--- src/rtl/n64_pkg.sv ---
// Shared definitions for the N64 controller-line sender and reader:
// state encoding, command bytes and pulse-width timing in microseconds.
package n64_pkg;

  typedef enum logic [2:0] {
    ST_IDLE,
    ST_LOW,
    ST_HIGH,
    ST_STOP_LOW,
    ST_STOP_HIGH,
    ST_LISTEN
  } n64_state_e;

  localparam logic [7:0] N64_CMD_INFO = 8'h00;
  localparam logic [7:0] N64_CMD_POLL = 8'h01;

  localparam int BIT_US       = 4;
  localparam int ZERO_LOW_US  = 3;
  localparam int ONE_LOW_US   = 1;
  localparam int STOP_LOW_US  = 1;
  localparam int STOP_HIGH_US = 2;

  // Low time of a data bit; the released time is the rest of BIT_US.
  function automatic int low_us(input logic b);
    return b ? ONE_LOW_US : ZERO_LOW_US;
  endfunction

endpackage

--- src/rtl/n64_us_tick.sv ---
// Microsecond strobe: one-cycle pulse every US_CYCLES clocks. The clr input
// realigns the count so a phase always starts on a whole-microsecond boundary.
module n64_us_tick #(
  parameter int US_CYCLES = 100
) (
  input  logic clock,
  input  logic reset,
  input  logic clr,
  output logic tick
);

  localparam int CW = $clog2(US_CYCLES);

  logic [CW-1:0] cnt_q, cnt_d;

  assign tick = (cnt_q == CW'(US_CYCLES - 1));

  always_comb begin
    cnt_d = cnt_q + 1'b1;
    if (clr || tick) cnt_d = '0;
  end

  always_ff @(posedge clock or posedge reset) begin
    if (reset) cnt_q <= '0;
    else       cnt_q <= cnt_d;
  end

endmodule

--- src/rtl/n64_poll_sender.sv ---
// Console-side N64 command transmitter: sends CMD_BYTE plus stop bit with
// pulse-width encoding, then opens a response window for the reader.
// Optional periodic polling is compiled in with N64_POLL_AUTO_EN.
module n64_poll_sender
  import n64_pkg::*;
#(
  parameter int         US_CYCLES = 100,
  parameter logic [7:0] CMD_BYTE  = N64_CMD_POLL,
  parameter int         RESP_US   = 160,
  parameter int         POLL_US   = 16667
) (
  input  logic clock,
  input  logic reset,
  input  logic start,
  input  logic auto_en,
  input  logic line_in,
  output logic drive_low,
  output logic busy,
  output logic read_enable,
  output logic line_err
);

  localparam int PH_MAX = (RESP_US > BIT_US) ? RESP_US : BIT_US;
  localparam int PW     = $clog2(PH_MAX + 1);

  n64_state_e    state_q, state_d;
  logic [PW-1:0] phase_q, phase_d;
  logic [2:0]    bit_q, bit_d;
  logic [7:0]    sr_q, sr_d;
  logic          sync1_q, sync1_d, sync2_q, sync2_d;
  logic          drive_low_q, drive_low_d;
  logic          busy_q, busy_d;
  logic          read_enable_q, read_enable_d;
  logic          line_err_q, line_err_d;
  logic          us_tick, us_clr, req, phase_done;
  logic [PW-1:0] dur;

  n64_us_tick #(.US_CYCLES(US_CYCLES)) u_us_tick (
    .clock (clock),
    .reset (reset),
    .clr   (us_clr),
    .tick  (us_tick)
  );

`ifdef N64_POLL_AUTO_EN
  localparam int POLL_CYC = POLL_US * US_CYCLES;
  localparam int TW       = $clog2(POLL_CYC);

  logic [TW-1:0] poll_q, poll_d;
  logic          poll_tick;

  // Free-running period timer; ticks that land while busy are simply lost.
  assign poll_tick = (poll_q == TW'(POLL_CYC - 1));

  always_comb begin
    poll_d = poll_q + 1'b1;
    if (poll_tick) poll_d = '0;
  end

  always_ff @(posedge clock or posedge reset) begin
    if (reset) poll_q <= '0;
    else       poll_q <= poll_d;
  end

  assign req = start | (auto_en & poll_tick);
`else
  logic          unused_auto_en;
  localparam int unused_poll_us = POLL_US;
  assign unused_auto_en = auto_en;
  assign req = start;
`endif

  // State register
  always_ff @(posedge clock or posedge reset) begin
    if (reset) begin
      state_q       <= ST_IDLE;
      phase_q       <= '0;
      bit_q         <= '0;
      sr_q          <= '0;
      sync1_q       <= 1'b1;
      sync2_q       <= 1'b1;
      drive_low_q   <= 1'b0;
      busy_q        <= 1'b0;
      read_enable_q <= 1'b0;
      line_err_q    <= 1'b0;
    end else begin
      state_q       <= state_d;
      phase_q       <= phase_d;
      bit_q         <= bit_d;
      sr_q          <= sr_d;
      sync1_q       <= sync1_d;
      sync2_q       <= sync2_d;
      drive_low_q   <= drive_low_d;
      busy_q        <= busy_d;
      read_enable_q <= read_enable_d;
      line_err_q    <= line_err_d;
    end
  end

  // Length of the current phase in whole microseconds
  always_comb begin
    case (state_q)
      ST_LOW:       dur = PW'(low_us(sr_q[7]));
      ST_HIGH:      dur = PW'(BIT_US - low_us(sr_q[7]));
      ST_STOP_LOW:  dur = PW'(STOP_LOW_US);
      ST_STOP_HIGH: dur = PW'(STOP_HIGH_US);
      ST_LISTEN:    dur = PW'(RESP_US);
      default:      dur = PW'(1);
    endcase
  end

  assign phase_done = us_tick && (phase_q == dur - 1'b1);

  // Next-state and datapath
  always_comb begin
    state_d    = state_q;
    bit_d      = bit_q;
    sr_d       = sr_q;
    line_err_d = 1'b0;
    sync1_d    = line_in;
    sync2_d    = sync1_q;
    case (state_q)
      ST_IDLE: begin
        if (req) begin
          if (!sync2_q) begin
            line_err_d = 1'b1;
          end else begin
            sr_d    = CMD_BYTE;
            bit_d   = 3'd7;
            state_d = ST_LOW;
          end
        end
      end
      ST_LOW:       if (phase_done) state_d = ST_HIGH;
      ST_HIGH: begin
        if (phase_done) begin
          if (bit_q == 3'd0) begin
            state_d = ST_STOP_LOW;
          end else begin
            bit_d   = bit_q - 1'b1;
            sr_d    = {sr_q[6:0], 1'b0};
            state_d = ST_LOW;
          end
        end
      end
      ST_STOP_LOW:  if (phase_done) state_d = ST_STOP_HIGH;
      ST_STOP_HIGH: if (phase_done) state_d = ST_LISTEN;
      ST_LISTEN:    if (phase_done) state_d = ST_IDLE;
      default:      state_d = ST_IDLE;
    endcase

    // Every phase starts with a fresh microsecond count.
    us_clr  = (state_q == ST_IDLE) || (state_d != state_q);
    phase_d = phase_q;
    if (state_d != state_q) phase_d = '0;
    else if (us_tick)       phase_d = phase_q + 1'b1;
  end

  // Outputs are registered from the next state so they align with it.
  always_comb begin
    drive_low_d   = (state_d == ST_LOW) || (state_d == ST_STOP_LOW);
    busy_d        = (state_d != ST_IDLE);
    read_enable_d = (state_d == ST_LISTEN);
  end

  assign drive_low   = drive_low_q;
  assign busy        = busy_q;
  assign read_enable = read_enable_q;
  assign line_err    = line_err_q;

endmodule

--- config.mk ---
export PLATFORM = asap7
export DESIGN_NAME = n64_poll_sender
export DESIGN_NICKNAME = d
export VERILOG_FILES = /design/src/rtl/n64_pkg.sv /design/src/rtl/n64_us_tick.sv /design/src/rtl/n64_poll_sender.sv
export SDC_FILE = /design/constraint.sdc
export NUM_CORES = 1
export LEC_CHECK = 0
export ABC_AREA = 1
export ABC_CLOCK_PERIOD_IN_PS = 949
export BUFFER_PORTS_ARGS = -buffer_cell BUFx4_ASAP7_75t_R
export CAP_MARGIN = 20
export CORE_UTILIZATION = 50
export CORNER = TC
export DETAILED_ROUTE_END_ITERATION = 10
export MAX_ROUTING_LAYER = M5
export PLACE_DENSITY_LB_ADDON = 0.12
export SYNTH_ARGS = -nofsm -noshare
export SYNTH_HDL_FRONTEND = slang
export SYNTH_SLANG_ARGS = --single-unit
export TNS_END_PERCENT = 30
--- constraint.sdc ---
# times in ps, capacitances in fF
create_clock -name clock -period 949 [get_ports clock]
set_input_delay 237.25 -clock clock [delete_from_list [all_inputs] [get_ports clock]]
set_output_delay 237.25 -clock clock [all_outputs]
set_load 2 [all_outputs]
==> results.md, run 1 <==
- Std-Cell Rows: 28
- Synth Instances: 210
- Pleak: 26.4 nW
- CP arrival: roughly 450 ps
- Startpoint types: flop
- Core area: 58.0 um2
- Die area: 94.7 um2
- CP max-delay cell: DFFASRHQNx1
- Max-slew violations: 0
- Async S/R FF share, synth: 100%
- M3 routed WL: 225 um
- M4 usage: 1.69%
- M3 GRT Util: 12.4%
- Maximum capacitance violations: 0
- Initial Util: between 50% and 60%
- Power, Total: ~0.053 mW
- Hold_buf cts: 0
- Rel. slew slack: 58.7%
- Req. time, crit path: 984 ps
- Iteration-0 DRC Markers: 12
- Cell Area, Synth: around 30 um2
- Synth Flop Type: DFFASRHQNx1
- Reg clk slew, reported paths: 35 ps
- Top cells by area, synth: DFFASRHQNx1 44%, NOR2x1 10%, NAND2x1 6.4%, INVx1 5.1%, XOR2x2 4.3%
- Grt ovf: 0
- Port Buffers: 7
- Clk sink count: 35
- Top-area cell type share of the netlist area: between 40% and 50%
- Largest net degree at the start of global routing: 36
- Synth area leader: DFFASRHQNx1
- Gr usage total: 7.52%
- Yosys reg bits: 35
- Worst setup EP type: flop
- Vias per cell: 5.47
- M2 wire length: approximately 160 um
- Post-CTS sizing: 0
- Grt peak-use layer: M3
- Synth cell types: 26
- DRT Wirelength: about 420 um
- Worst-Margin Slew: 132 ps
- Peak supply drop: 0.450 mV
- DRC errors left: 0
- Fin. Hold Viols: 0
- RSZ-0062 raised after global routing: false
- Status: finished, final reports clean
- Tcrit/Tclk final: 43.6%
- DR vias: 1718
- Power density over the cells: 1550 nW/um2
- CTS Buffer Depth: 2
- Fraction of layout cells with a size suffix above 1: 17.4%
- Min cycle time layout: 414 ps
- Finish-stage setup viols: 0
- H-tree levels: 2
- Synthesis-to-layout area growth: 14.2%
- DR WL M4: approximately 17 um
- Crit path cell chain: INVx3 -> NAND2x1 -> NAND2x1 -> AOI21x1 -> NOR2x1 -> NAND2x2 -> NOR2x2 -> NOR2x2 -> OAI21x1 -> NAND2x2 -> NAND3x2 -> NOR2x1
- DR pass1 iterations: 3
- Chip height: approximately 10 um
- Final Net Count: 262
- Filler cell count: about 340
- Crit Path Max Fanout: 11
- Synth cell count leaders: 35 x DFFASRHQNx1, 35 x INVx1, 35 x NOR2x1
- Max Fclk: 2420 MHz
- Syn Area/Cell: 0.142 um2
- Crit Path Class: flop to flop
- CTS tree: done
- Clock Latency Late Sink: 55 ps
- Global-route wire length before repair: 713 um
- Layout Skew: 5.77 ps
- Setup Buffers After CTS: 0
- Sequential fraction of the synthesis area: 44.4%
- Vias in the first global route: between 1500 and 2000
- CTS buffer count: 5
- Final Wtd Congestion: 0.554
- Post-DRT Antenna Nets: 0
- M2 Use GR: 12.0%
- IO Pins: 9
- CTS root buffer: BUFx2
- WL/cell: 1.32 um
- # diodes: 0
- Chip width: 9.73 um
- Synth warn: 1
- HPWL Detailed: 316 um
- TNS Setup: 0 ps
- Hold Path Class: flop to flop
- Worst path max stage delay: between 100 and 150 ps
critical path: cells and delay by family, from the launching register on:
kind            cells  cell delay [ps]
flops               1              119
buf+inv             1               27
compound gates      2               36
simple gates        9              205
state kept, by name, indices dropped and copies added, names as in the netlist:
name	flops
bit_q	3
state_q	3
sync2_q	1
u_us_tick.cnt_q	7
sr_q	8
busy	1
phase_q	8
line_err	1
drive_low	1
read_enable	1
sync1_q	1
cell usage in the layout, fill, tap and decap left out, types with 3 or more instances in the layout:
master / instances
BUFx2: 5
NAND2x1: 22
NOR2x2: 3
OAI21x1: 9
AO22x1: 7
XNOR2x2: 3
AND3x1: 10
NOR2x1: 35
AO21x1: 5
INVx3: 5
NAND2x2: 4
XOR2x2: 8
INVx1: 35
AND2x2: 5
DFFASRHQNx1: 35
TIEHIx1: 35
NAND3x1: 4
BUFx4: 7
AOI21x1: 8
OR3x1: 3
worst paths after layout:
kind                                      start                      endpoint  slack [ps]  cells after the start
setup / recovery           state_q[0]$_DFF_PP0_  u_us_tick.cnt_q[4]$_DFF_PP0_         535                     12
hold / removal                sync1_q$_DFF_PP1_             sync2_q$_DFF_PP1_          46                      1
setup reg to reg           state_q[0]$_DFF_PP0_  u_us_tick.cnt_q[4]$_DFF_PP0_         535                     12
hold reg to reg               sync1_q$_DFF_PP1_             sync2_q$_DFF_PP1_          46                      1
max in group asynchronous                 reset             sync2_q$_DFF_PP1_         668                      3
min in group asynchronous                 reset           sr_q[5]$_DFFE_PP0P_         223                      3
logic make-up (layout without fill, tap and decap cells):
logic type | Yosys count | count (layout) | share of synthesized area, %
and+or+nand+nor | 91 | 91 | 30.3
xor gates and xnor gates | 11 | 11 | 5.91
DFF | 35 | 35 | 44.4
AOI/OAI and AO/OA | 31 | 31 | 12.1
buffers and inverters | 41 | 55 | 7.13
other | 1 | 35 | 0.146
where the power goes:
part	internal [mW]	switching, mW	total, mW
Clock	0.00676	0.0161	0.0229
Combinational	0.000396	0.00195	0.00237
Sequential	0.0276	0.0000509	0.0276
area by class of cell:
type / instances / area [um2] / area share [%]
flip-flops and latches: 35 / 13.3 / 38.9
tie cells: 35 / 1.53 / 4.49
inverters: 39 / 1.84 / 5.39
repair buffers: 8 / 0.802 / 2.35
clock inverters: 3 / 0.233 / 0.684
clock buffers: 5 / 0.365 / 1.07
multi-input cells: 133 / 14.4 / 42.3
well taps: 56 / 1.63 / 4.79
metal layers:
metal | vias to the layer above | share of wire, %
M6 | 0 | 0
M3 | 38 | 54
M4 | 11 | 4.1
M1 | 710 | -
M2 | 959 | 39
M7 | - | 0
M5 | 0 | 2.2
per-stage QoR:
step | setup WS, ps | hold WS (ps) | cells | util [%] | area, um2
3_3_place_gp | 495 | 48.4 | 306 | 57.8 | 33.5
2_1_floorplan | 546 | 46.6 | 244 | - | 31.4
6_report | 535 | 45.8 | 314 | 58.8 | 34.1
4_1_cts | 533 | 46.2 | 314 | 58.8 | 34.1
5_1_grt | 512 | 48.5 | 314 | 58.8 | 34.1
3_5_place_dp | 491 | 48.3 | 306 | 57.8 | 33.5
Note: power is estimated with default switching activity, not from simulation.
==> run 2, diff against run 1 <==
Settings changed: ABC_CLOCK_PERIOD_IN_PS 949 to 420.
Clock period 949 ps to 420 ps, I/O delays scaled along.
==> run 2 against run 1 <==
  * Critical path depth is 1 lower
  * Critical path type unchanged
  * Total power up 130%
  * Die area stayed put
  * Combinational power up 120%
  * Largest power group unchanged
  * Sequential share of layout area decreased by 0.20 points
  * Largest cell class unchanged
==> results.md, run 2 (synthesis gave the netlist of run 1 again) <==
- Status: finished, final reports clean
- CTS Buffer Depth: 2
- # diodes: 0
- Synthesis-to-layout area growth: 14.7%
- DRC errors left: 0
- Startpoint types: flop
- Crit Path Max Fanout: 7
- Top flop regs: phase_q: 8 flops, sr_q: 8 flops, u_us_tick.cnt_q: 7 flops
- Reg clk slew, reported paths: between 30 and 40 ps
- Largest net degree at the start of global routing: 21
- Gr usage total: 7.37%
- Min cycle time layout: 380 ps
- Tcrit/Tclk final: about nine tenths
- Placed insts: 308
- Global-route wire length before repair: 699 um
- Final Net Count: 264
- CTS buffer count: 5
- Finished Layout Cells: 316
- Clock Latency Late Sink: between 50 and 60 ps
- Finish-stage setup viols: 0
- Req. time, crit path: 454 ps
- Max-slew violations: 0
- Peak supply drop: approximately 1.3 mV
- CTS root buffer: BUFx2
- Maximum capacitance violations: 0
- Internal: 0.0785 mW
- Vias per cell: 5.44
- Worst-Margin Slew: 175 ps
- Clk sink count: 35
- Footprint of the flip-flops and latches: 13.3 um2
- Hold Path Class: flop to flop
- Max Fclk: ~2600 MHz
- Post-CTS sizing: 0
- Chip height: about 10 um
- HPWL Detailed: approximately 320 um
- Comb power frac: 4.4%
- DR pass1 iterations: 3
- WL/cell: 1.28 um
- Port Buffers: 7
- Std-Cell Rows: 28
- Design area: ~34 um2
- Post-DRT Antenna Nets: 0
- DR vias: between 1500 and 2000
- Flop pwr share: 52.2%
- Pleak: ~27 nW
- CTS tree: done
- Grt ovf: 0
- RSZ-0062 raised after global routing: false
- Switching Share: 34.3%
- Hold_buf cts: 0
- TNS Setup: 0 ps
- Post-route setup slack: 40.0 ps
- CP arrival: between 400 and 500 ps
- Core area: just under 60 um2
- Iteration-0 DRC Markers: 20
- Filler cell count: 337
- Multi-input gate area: ~14 um2
- Crit Path Class: flop to flop
- Pre-CTS setup slack: approximately 42 ps
- Placed cell area: 33.7 um2
- Worst setup EP type: flop
- Power density over the cells: 3480 nW/um2
- Fraction of layout cells with a size suffix above 1: a little under a fifth
- Layout Skew: 5.58 ps
- Initial Util: between 50 and 60%
- Final Wtd Congestion: slightly below 0.6
- IO Pins: 9
- Most frequent cells in the layout: 35 x INVx1, 35 x NOR2x1, 35 x DFFASRHQNx1, 35 x TIEHIx1, 22 x NAND2x1
- Vias in the first global route: 1633
- H-tree levels: 2
- Setup Buffers After CTS: 0
- Chip width: 9.73 um
- DRT Wirelength: 405 um
- Clock power frac: 43.3%
- Rel. slew slack: 45.4%
- Fin. Hold Viols: 0
- Die area: approximately 95 um2
- P_sw: 0.0410 mW
[run 2: cell count changes in the layout (fill, tap and decap cells not counted), sizes merged]
cell,delta
BUF,+2
[run 2: power by group through the flow]
stage / combinational (mW) / clock (mW) / sequential, mW
after floorplan: 0.00387 / 0 / 0.0648
after global placement: 0.00523 / 0 / 0.0647
after detailed placement: 0.00529 / 0 / 0.0647
after CTS: 0.00529 / 0.0526 / 0.0624
after global routing: 0.00582 / 0.0548 / 0.0624
final: 0.00531 / 0.0518 / 0.0624
[run 2: layout make-up]
| class | count | share of cell area [%] |
|---|---|---|
| clock buffers | 5 | 1.06 |
| repair buffers | 10 | 2.85 |
| well taps | 56 | 4.76 |
| multi-input cells | 133 | 42.1 |
| inverters | 39 | 5.36 |
| flip-flops and latches | 35 | 38.7 |
| tie cells | 35 | 4.47 |
| clock inverters | 3 | 0.681 |
[run 2: layer usage]
metal / part of all wire [%] / routed length (um) / GRT usage [%] / up-vias
M7: 0 / 0 / - / -
M6: 0 / 0 / - / 0
M5: 2.0 / 8 / 1.72 / 0
M4: 3.5 / 14 / 1.64 / 10
M3: 53 / 215 / 12.0 / 33
M2: 41 / 167 / 12.0 / 963
M1: - / - / - / 713
[run 2: final timing paths]
check | from | slack [ps] | cells after the start | endpoint
hold reg to reg | sync1_q$_DFF_PP1_ | 45 | 1 | sync2_q$_DFF_PP1_
min in group asynchronous | reset | 96 | 2 | u_us_tick.cnt_q[2]$_DFF_PP0_
setup reg to reg | state_q[2]$_DFF_PP0_ | 40 | 11 | u_us_tick.cnt_q[4]$_DFF_PP0_
max in group asynchronous | reset | 224 | 3 | state_q[1]$_DFF_PP0_
hold / removal | sync1_q$_DFF_PP1_ | 45 | 1 | sync2_q$_DFF_PP1_
setup / recovery | state_q[2]$_DFF_PP0_ | 40 | 11 | u_us_tick.cnt_q[4]$_DFF_PP0_
[run 2: stage by stage]
stage	power (mW)	hold slack [ps]	utilization, %
floorplan	0.0686	46.6	-
global placement	0.0700	46.9	58.1
detailed placement	0.0700	47.3	58.1
CTS	0.120	45.1	59.1
global route	0.123	47.4	59.1
finish	0.119	45.2	59.1
[run 2: worst max-delay path: stages, from the launching register on]
cell	delay, ps
DFFASRHQNx1	85
INVx3	26
NAND2x2	22
INVx3	15
NAND2x1	11
NAND2x1	18
NOR2x2	23
NAND3x1	36
AOI211x1	28
AOI21x1	41
NAND3x2	32
NOR2x1	17
